File: src/rtl/test_top_nn_pkg.sv
// Shared constants, weight/bias tables and the ReLU/saturation helper for the NN-PLL
// fully-connected layer.
package test_top_nn_pkg;

    localparam int N_IN  = 12;
    localparam int N_OUT = 10;
    localparam int IN_W  = 6;
    localparam int OUT_W = 8;
    localparam int ACC_W = 14;

    typedef logic signed [2:0]       weight_t;
    typedef logic signed [ACC_W-1:0] acc_t;

    // Weight ROM: W[j][i] = ((i + 2*j) mod 7) - 3, always within -3..+3
    function automatic weight_t weight(input int j, input int i);
        int v;
        v = ((i + (2 * j)) % 7) - 3;
        return weight_t'(v);
    endfunction

    function automatic acc_t bias(input int j);
        return acc_t'(j);
    endfunction

    function automatic logic [OUT_W-1:0] relu_sat(input acc_t acc, input int shift);
        acc_t s;
        s = acc >>> shift;
        if (s < 14'sd0) begin
            return 8'd0;
        end else if (s > 14'sd255) begin
            return 8'd255;
        end else begin
            return s[OUT_W-1:0];
        end
    endfunction

endpackage

File: src/rtl/test_top_nn_neuron.sv
// One combinational neuron: 12 unsigned features dotted with 12 signed weights,
// plus bias, then shifted and clamped to an unsigned 8-bit activation.
module nn_neuron
    import test_top_nn_pkg::*;
#(
    parameter int SHIFT = 0
) (
    input  logic [N_IN-1:0][IN_W-1:0] x,
    input  weight_t [N_IN-1:0]        w,
    input  acc_t                      b,
    output logic [OUT_W-1:0]          y
);

    acc_t prod_s [N_IN];
    acc_t acc_s;

    // Features are zero-extended and weights sign-extended so the product stays signed
    for (genvar i = 0; i < N_IN; i++) begin : g_prod
        acc_t xe_s;
        acc_t we_s;
        assign xe_s      = acc_t'({{(ACC_W-IN_W){1'b0}}, x[i]});
        assign we_s      = acc_t'({{(ACC_W-3){w[i][2]}}, w[i]});
        assign prod_s[i] = xe_s * we_s;
    end

    // Accumulate products on top of the bias
    always_comb begin
        acc_s = b;
        for (int i = 0; i < N_IN; i++) begin
            acc_s = acc_s + prod_s[i];
        end
    end

    assign y = relu_sat(acc_s, SHIFT);

endmodule

File: config.mk
export PLATFORM = asap7
export DESIGN_NAME = nn_neuron
export DESIGN_NICKNAME = d
export VERILOG_FILES = /design/src/rtl/test_top_nn_pkg.sv /design/src/rtl/test_top_nn_neuron.sv
export SDC_FILE = /design/constraint.sdc
export NUM_CORES = 1
export LEC_CHECK = 0
export BUFFER_PORTS_ARGS = -buffer_cell BUFx2_ASAP7_75t_R
export CAP_MARGIN = 25
export CORE_ASPECT_RATIO = 0.75
export CORE_MARGIN = 1.5
export CORE_UTILIZATION = 45
export CORNER = WC
export DETAILED_ROUTE_END_ITERATION = 6
export PLACE_DENSITY = 0.67
export RECOVER_POWER = 100
export SLEW_MARGIN = 25
export SYNTH_ARGS = -nofsm -noshare
export SYNTH_HDL_FRONTEND = slang
export SYNTH_SLANG_ARGS = --single-unit
export TNS_END_PERCENT = 10
File: constraint.sdc
# times in ps, capacitances in fF
create_clock -name vclk -period 4350
set_clock_uncertainty 10 [all_clocks]
set_input_delay 217.5 -clock vclk [all_inputs]
set_output_delay 217.5 -clock vclk [all_outputs]
set_load 1 [all_outputs]
==> flow_metrics.tcl, run 1 <==
set metrics [dict create \
    seq_area_um2 0 \
    dpl_cell_area_um2 132 \
    core_area_um2 258 \
    busiest_layer "M2" \
    fillers 1445 \
    finalSetupTns_ps 0 \
    relSlewSlack_pct 29.9 \
    io_pins 130 \
    critPathMaxStageDelay_ps 221 \
    fin_area_um2 132 \
    clockBufferCount 0 \
    start_util_pct 46.2 \
    syn_area_um2 119 \
    grt_first_pass_wirelength_um 4050 \
    m3_usage_pct 15.5 \
    finalMaxSlewViolations 0 \
    grt_usage_pct 8.22 \
    dieWidth_um 21.8 \
    crit_family "adder cells" \
    cap_violations 0 \
    gp_congestion 0.600 \
    avgSynthCellArea_um2 0.110 \
    cts-resized-gates 0 \
    start_kind "primary input" \
    syn_nets 1424 \
    cp_common_cell "FAx1" \
    dp_hpwl_um 2400 \
    drc 0 \
    critPathMaxFanout 8 \
    hold_viol_final 0 \
    areaGrowthSynthToFinish_pct 10.4 \
    clock.fmax_ghz 0.400 \
    ant_nets 0 \
    die_area_um2 373 \
    hold_class "primary input to output port" \
    setup_viol 0 \
    crit_path_end_kind "output port" \
    path_buf_inv 11 \
    worst_pin_slew_ps 224 \
    grt_pass1_vias 8247 \
    use_m4_pct 2.13 \
    run_status "complete, no violations" \
    rsz0062_at_grt "false" \
    grt-ovfl-total 0 \
    wl_um 2450 \
    rows 51 \
    vias 8247 \
    yosys_warnings 1 \
    use_m2_pct 20.8 \
    routed_via_density 6.27 \
    cts_hold_repair.buffers 0 \
    wire_per_inst_um 1.86 \
    drtPass1Iterations 4 \
    synthCells 1083 \
    drt-initial-drc-count 230 \
    num_antenna_cells 0 \
    cts_setup_buffers 0 \
    fin_crit_sh_pct 57.5 \
    drive_gt1_share_pct 40.2 \
    ys_seq_area_share_pct 0 \
    fin_crit_ps 2501 \
    cp.required_ps 4123 \
    grt_max_degree 9 \
    die_y_um 17.1 \
    nets 1557 \
    cp.arrival_ps 2273 \
    path_class "primary input to output port" \
    io_buffers 130 \
    multiInputGateArea_um2 105 \
    synthDistinctLibCells 34 \
    design.seq.count 0 \
    critPathSlowestCell "FAx1" \
]
## worst paths after layout
kind | start | endpoint | slack (ps) | depth (start not counted)
worst max-delay path | w[23] | y[4] | 1849 | 32
worst min-delay path | x[8] | y[0] | 582 | 5
## synthesized netlist by cell type (all sizes together), types with 12 or more instances
master	instances	area share, %
OR2	23	1.7
XOR2	34	4.6
AND3	12	0.88
MAJ	22	2.4
XNOR2	91	12
OAI21	13	1.3
NOR2	77	5.6
FA	219	37
AND2	153	11
AO21	25	1.8
OA21	12	1.0
INV	305	11
NAND2	44	3.2
## stage by stage
step / hold WS (ps) / setup WS [ps] / cells / utilization (%)
global route: 589 / 1752 / 1316 / 51.0
detailed placement: 581 / 1847 / 1314 / 51.0
finish: 582 / 1849 / 1316 / 51.0
floorplan: 501 / 2017 / 1083 / -
global placement: 580 / 1796 / 1305 / 50.7
CTS: 581 / 1845 / 1314 / 51.0
## layout by cell type (no fill, tap or decap), types with 3 or more instances in the layout
| master | count |
|---|---|
| OAI21x1 | 13 |
| XOR2x2 | 34 |
| AOI21x1 | 3 |
| MAJx2 | 22 |
| XNOR2x2 | 88 |
| AO22x1 | 6 |
| AO21x1 | 25 |
| AND3x1 | 12 |
| AND2x2 | 153 |
| AO221x1 | 4 |
| XNOR2x1 | 3 |
| FAx1 | 219 |
| NAND2x1 | 44 |
| AOI22x1 | 3 |
| NOR2x1 | 77 |
| BUFx2 | 142 |
| OA211x2 | 6 |
| INVx1 | 302 |
| OA21x2 | 12 |
| OR3x1 | 10 |
| OR2x2 | 22 |
## per-layer routing
metal	part of all wire [%]	up-vias	wire length (µm)
M1	-	2926	-
M2	38	4716	941
M3	45	531	1110
M4	12	74	299
M5	4.3	0	106
M6	0	0	0
M7	0	-	0
## area by class of cell
type                       instances  share of cell area, %
inverter                         305                   10.2
timing repair buffer             142                   7.86
tap                              102                   2.26
multi-input combinational        767                   79.7
## cell families after synthesis
group                      synth area share [%]
adders and majority gates                  39.9
and+or+nand+nor                            23.7
AOI/OAI and AO/OA                          7.56
buffers and inverters                      12.0
xor gates and xnor gates                   16.9
Power of run 1 is left out: the tool's default activity adds up to more than one toggle a clock period on the data nets, which glitch-free logic cannot reach.
==> inputs of run 2 (changes only) <==
--- a/config.mk
+++ b/config.mk
@@ -12,7 +12,7 @@
 export CORE_UTILIZATION = 45
 export CORNER = WC
 export DETAILED_ROUTE_END_ITERATION = 6
-export PLACE_DENSITY = 0.67
+export PLACE_DENSITY = 0.69
 export RECOVER_POWER = 100
 export SLEW_MARGIN = 25
 export SYNTH_ARGS = -nofsm -noshare
==> constraint.sdc (replaced) <==
# times in ps, capacitances in fF
create_clock -name vclk -period 2040
set_clock_uncertainty 10 [all_clocks]
set_input_delay 102 -clock vclk [all_inputs]
set_output_delay 102 -clock vclk [all_outputs]
set_load 1 [all_outputs]
==> run 2 against run 1 <==
  * Routed wire length is 1.7% lower
  * Critical endpoint is now y[2]
  * Largest cell class unchanged
  * Sequential cell count unchanged
  * Global-route usage about the same
  * Hold slack lost 240 ps
  * Core utilization grew 0.96 points
==> flow_metrics.tcl, run 2 (same netlist as run 1, synthesis figures left out) <==
set metrics [dict create \
    grt-ovfl-total 0 \
    rows 51 \
    rsz0062_at_grt "false" \
    grt_usage_pct 8.19 \
    cp.required_ps 1928 \
    hold_class "primary input to output port" \
    layout_common_cells "INVx1, FAx1, BUFx2, AND2x2, XNOR2x2" \
    drt-initial-drc-count 200 \
    drtPass1Iterations 4 \
    cp_common_cell "FAx1" \
    wl_um 2410 \
    start_kind "primary input" \
    die_y_um 17.1 \
    start_util_pct 46.2 \
    worst_pin_slew_ps 200 \
    hold_viol_final 0 \
    io_pins 130 \
    grt_pass1_vias 8457 \
    seq_area_um2 0 \
    run_status "complete, no violations" \
    dp_hpwl_um 2370 \
    finalMaxSlewViolations 0 \
    clockBufferCount 0 \
    nets 1588 \
    relSlewSlack_pct 37.6 \
    gp_congestion 0.598 \
    crit_path_end_kind "output port" \
    dp_slack_ps -41.6 \
    setup_viol 0 \
    cts-resized-gates 0 \
    clock.fmax_ghz 0.513 \
    drc 0 \
    num_antenna_cells 0 \
    path_class "primary input to output port" \
    cts_hold_repair.buffers 0 \
    fin_crit_sh_pct 95.5 \
    dieWidth_um 21.8 \
    ant_nets 0 \
    routed_via_density 6.15 \
    final_common_cell "INVx1" \
    io_buffers 130 \
    core_area_um2 258 \
    setup_ws_ps 91.0 \
    critPathSlowestCell "FAx1" \
    vias 8286 \
    die_area_um2 373 \
    grt_max_degree 9 \
    wire_per_inst_um 1.79 \
    drive_gt1_share_pct 41.9 \
    fin_crit_ps 1949 \
    grt_first_pass_wirelength_um 4080 \
    critPathMaxStageDelay_ps 113 \
    cp.arrival_ps 1837 \
    cap_violations 0 \
    critPathMaxFanout 8 \
    design.seq.count 0 \
    areaGrowthSynthToFinish_pct 12.5 \
]
-- run 2: cell types whose count changed in the layout (fill, tap and decap cells not counted) --
cell	previous run	this run
INVx2	2	5
AND2x2	153	152
BUFx3	0	8
BUFx2	142	165
AND2x4	0	1
INVx1	302	299
-- run 2: critical path, delay by kind of cell --
kind | cells | cell delay (ps)
adders and majority gates | 10 | 775
and+or+nand+nor | 5 | 236
buffers and inverters | 9 | 325
AOI/OAI and AO/OA | 6 | 257
xor gates and xnor gates | 2 | 137
-- run 2: area by class of cell --
type	count	area [µm²]
Fill cell	1435	124
Multi-Input combinational cell	767	105
Inverter	305	13.4
Timing Repair Buffer	173	12.7
Tap cell	102	2.97
-- run 2: path summary, 6_finish.rpt --
path                  startpoint  endpoint  slack (ps)  cells past startpoint
worst min-delay path        x[8]      y[0]         345                      5
worst max-delay path       w[23]      y[2]          91                     32
-- run 2: metrics by stage --
| stage | util, % | hold WS, ps | TNS [ps] | instances | area, µm² |
|---|---|---|---|---|---|
| 4_1_cts | 51.6 | 348 | 0 | 1333 | 133 |
| 6_report | 52.0 | 345 | 0 | 1347 | 134 |
| 3_5_place_dp | 51.5 | 348 | -311 | 1330 | 133 |
| 2_1_floorplan | - | 270 | 0 | 1083 | 119 |
| 5_1_grt | 52.0 | 351 | 0 | 1347 | 134 |
| 3_3_place_gp | 51.4 | 350 | -98.9 | 1328 | 133 |
-- run 2: routing by layer --
layer	track usage (%)	wire, µm	vias to the layer above
M7	0	0	-
M6	0	0	0
M5	1.68	117	0
M4	2.75	322	75
M3	15.3	1080	521
M2	20.3	892	4703
M1	-	-	2987
-- run 2: repair_timing --
| item | in CTS | in global routing |
|---|---|---|
| setup endpoints to repair | 8 | 8 |
| setup buffers | 3 | 12 |
| pin swaps | 1 | 15 |
Power of run 2 is left out for the same reason.
==> inputs of run 3 (changes only) <==
--- a/config.mk
+++ b/config.mk
@@ -7,7 +7,6 @@
 export LEC_CHECK = 0
 export BUFFER_PORTS_ARGS = -buffer_cell BUFx2_ASAP7_75t_R
 export CAP_MARGIN = 25
-export CORE_ASPECT_RATIO = 0.75
 export CORE_MARGIN = 1.5
 export CORE_UTILIZATION = 45
 export CORNER = WC
==> run 3 against run 2 <==
  * Global-route usage decreased by 0.45 points
  * Routed wire length decreased by 3.8%
  * Critical path depth increased by 1
  * Core utilization increased by 0.45 points
  * Die area decreased by 0.27%
  * Sequential cell count unchanged
  * Via count decreased by 0.83%
  * Final cell count increased by 2.3%
  * Fmax decreased by 1.1%
  * Sequential share of layout area unchanged
  * Critical endpoint is now y[3]
==> flow_metrics.tcl, run 3 (same netlist as run 1, synthesis figures left out) <==
set metrics [dict create \
    final_common_cell "INVx1" \
    run_status "complete, no violations" \
    setup_ws_ps 69.3 \
    dpl_cell_area_um2 134 \
    hold_viol_final 0 \
    vias 8217 \
    die_y_um 19.3 \
    routed_via_density 5.96 \
    critPathSlowestCell "FAx1" \
    critPathMaxFanout 8 \
    use_m2_pct 18.4 \
    dp_hpwl_um 2300 \
    critPathMaxStageDelay_ps 108 \
    cap_violations 0 \
    path_class "primary input to output port" \
    grt-ovfl-total 0 \
    dp_slack_ps -62.1 \
    m3_usage_pct 15.4 \
    dieWidth_um 19.3 \
    drive_gt1_share_pct 42.8 \
    crit_path_end_kind "output port" \
    start_util_pct 46.0 \
    start_kind "primary input" \
    ant_nets 0 \
    hold_class "primary input to output port" \
    layout_common_cells "INVx1, FAx1, BUFx2, AND2x2, XNOR2x2" \
    die_area_um2 372 \
    finalMaxSlewViolations 0 \
    setup_viol 0 \
    busiest_layer "M2" \
    fin_area_um2 136 \
    fin_crit_sh_pct 96.6 \
    relSlewSlack_pct 38.1 \
    grt_pass1_vias 8200 \
    num_antenna_cells 0 \
    crit_family "adder cells" \
    grt_max_degree 9 \
    areaGrowthSynthToFinish_pct 13.9 \
    design.seq.count 0 \
    worst_pin_slew_ps 198 \
    wire_per_inst_um 1.68 \
    clock.fmax_ghz 0.507 \
    rows 59 \
    drc 0 \
    cts_hold_repair.buffers 0 \
    cp.required_ps 1928 \
    seq_area_um2 0 \
    use_m4_pct 2.14 \
    finalSetupTns_ps 0 \
    cp_common_cell "FAx1" \
    io_buffers 130 \
    core_area_um2 259 \
    nets 1603 \
    clockBufferCount 0 \
    wl_um 2320 \
    io_pins 130 \
    cp.arrival_ps 1859 \
    drt-initial-drc-count 180 \
    drtPass1Iterations 3 \
    grt_usage_pct 7.74 \
    gp_congestion 0.585 \
    path_buf_inv 10 \
    grt_first_pass_wirelength_um 3850 \
    fin_crit_ps 1971 \
]
[run 3: changes by cell type in the layout (fill, tap and decap cells not counted), sizes merged]
cell  delta
BUF     +15
[run 3: metrics by stage]
stage / hold slack, ps / cells / utilization (%)
3_5_place_dp: 344 / 1359 / 51.8
3_3_place_gp: 346 / 1350 / 51.6
6_report: 341 / 1378 / 52.4
2_1_floorplan: 270 / 1083 / -
4_1_cts: 345 / 1362 / 52.0
5_1_grt: 350 / 1378 / 52.4
[run 3: final timing paths]
| path | from | to | slack [ps] | cells past startpoint |
|---|---|---|---|---|
| setup / recovery | w[23] | y[3] | 69 | 33 |
| hold / removal | x[8] | y[0] | 341 | 5 |
[run 3: tightest hold or removal path, delay by kind of cell]
family,cells,cell delay (ps)
buf+inv,2,50
compound gates,1,35
fa+ha+maj,1,34
simple gates,1,26
[run 3: cell type report]
type,instances,area (µm²)
fill,1480,123
multi-input combinational,767,105
timing repair buffer,188,13.9
inverter,305,13.4
tap,118,3.44
[run 3: per-layer routing]
| metal | wire length [µm] | vias up |
|---|---|---|
| M4 | 260 | 71 |
| M5 | 112 | 0 |
| M2 | 819 | 4677 |
| M1 | - | 3015 |
| M3 | 1130 | 454 |
| M6 | 0 | 0 |
| M7 | 0 | - |
[run 3: repair_timing]
item,4_1_cts,5_1_grt
resized for setup,0,2
endpoints found under the setup margin,8,8
pin swaps,3,16
setup buffers,3,14
Power of run 3 is left out for the same reason.
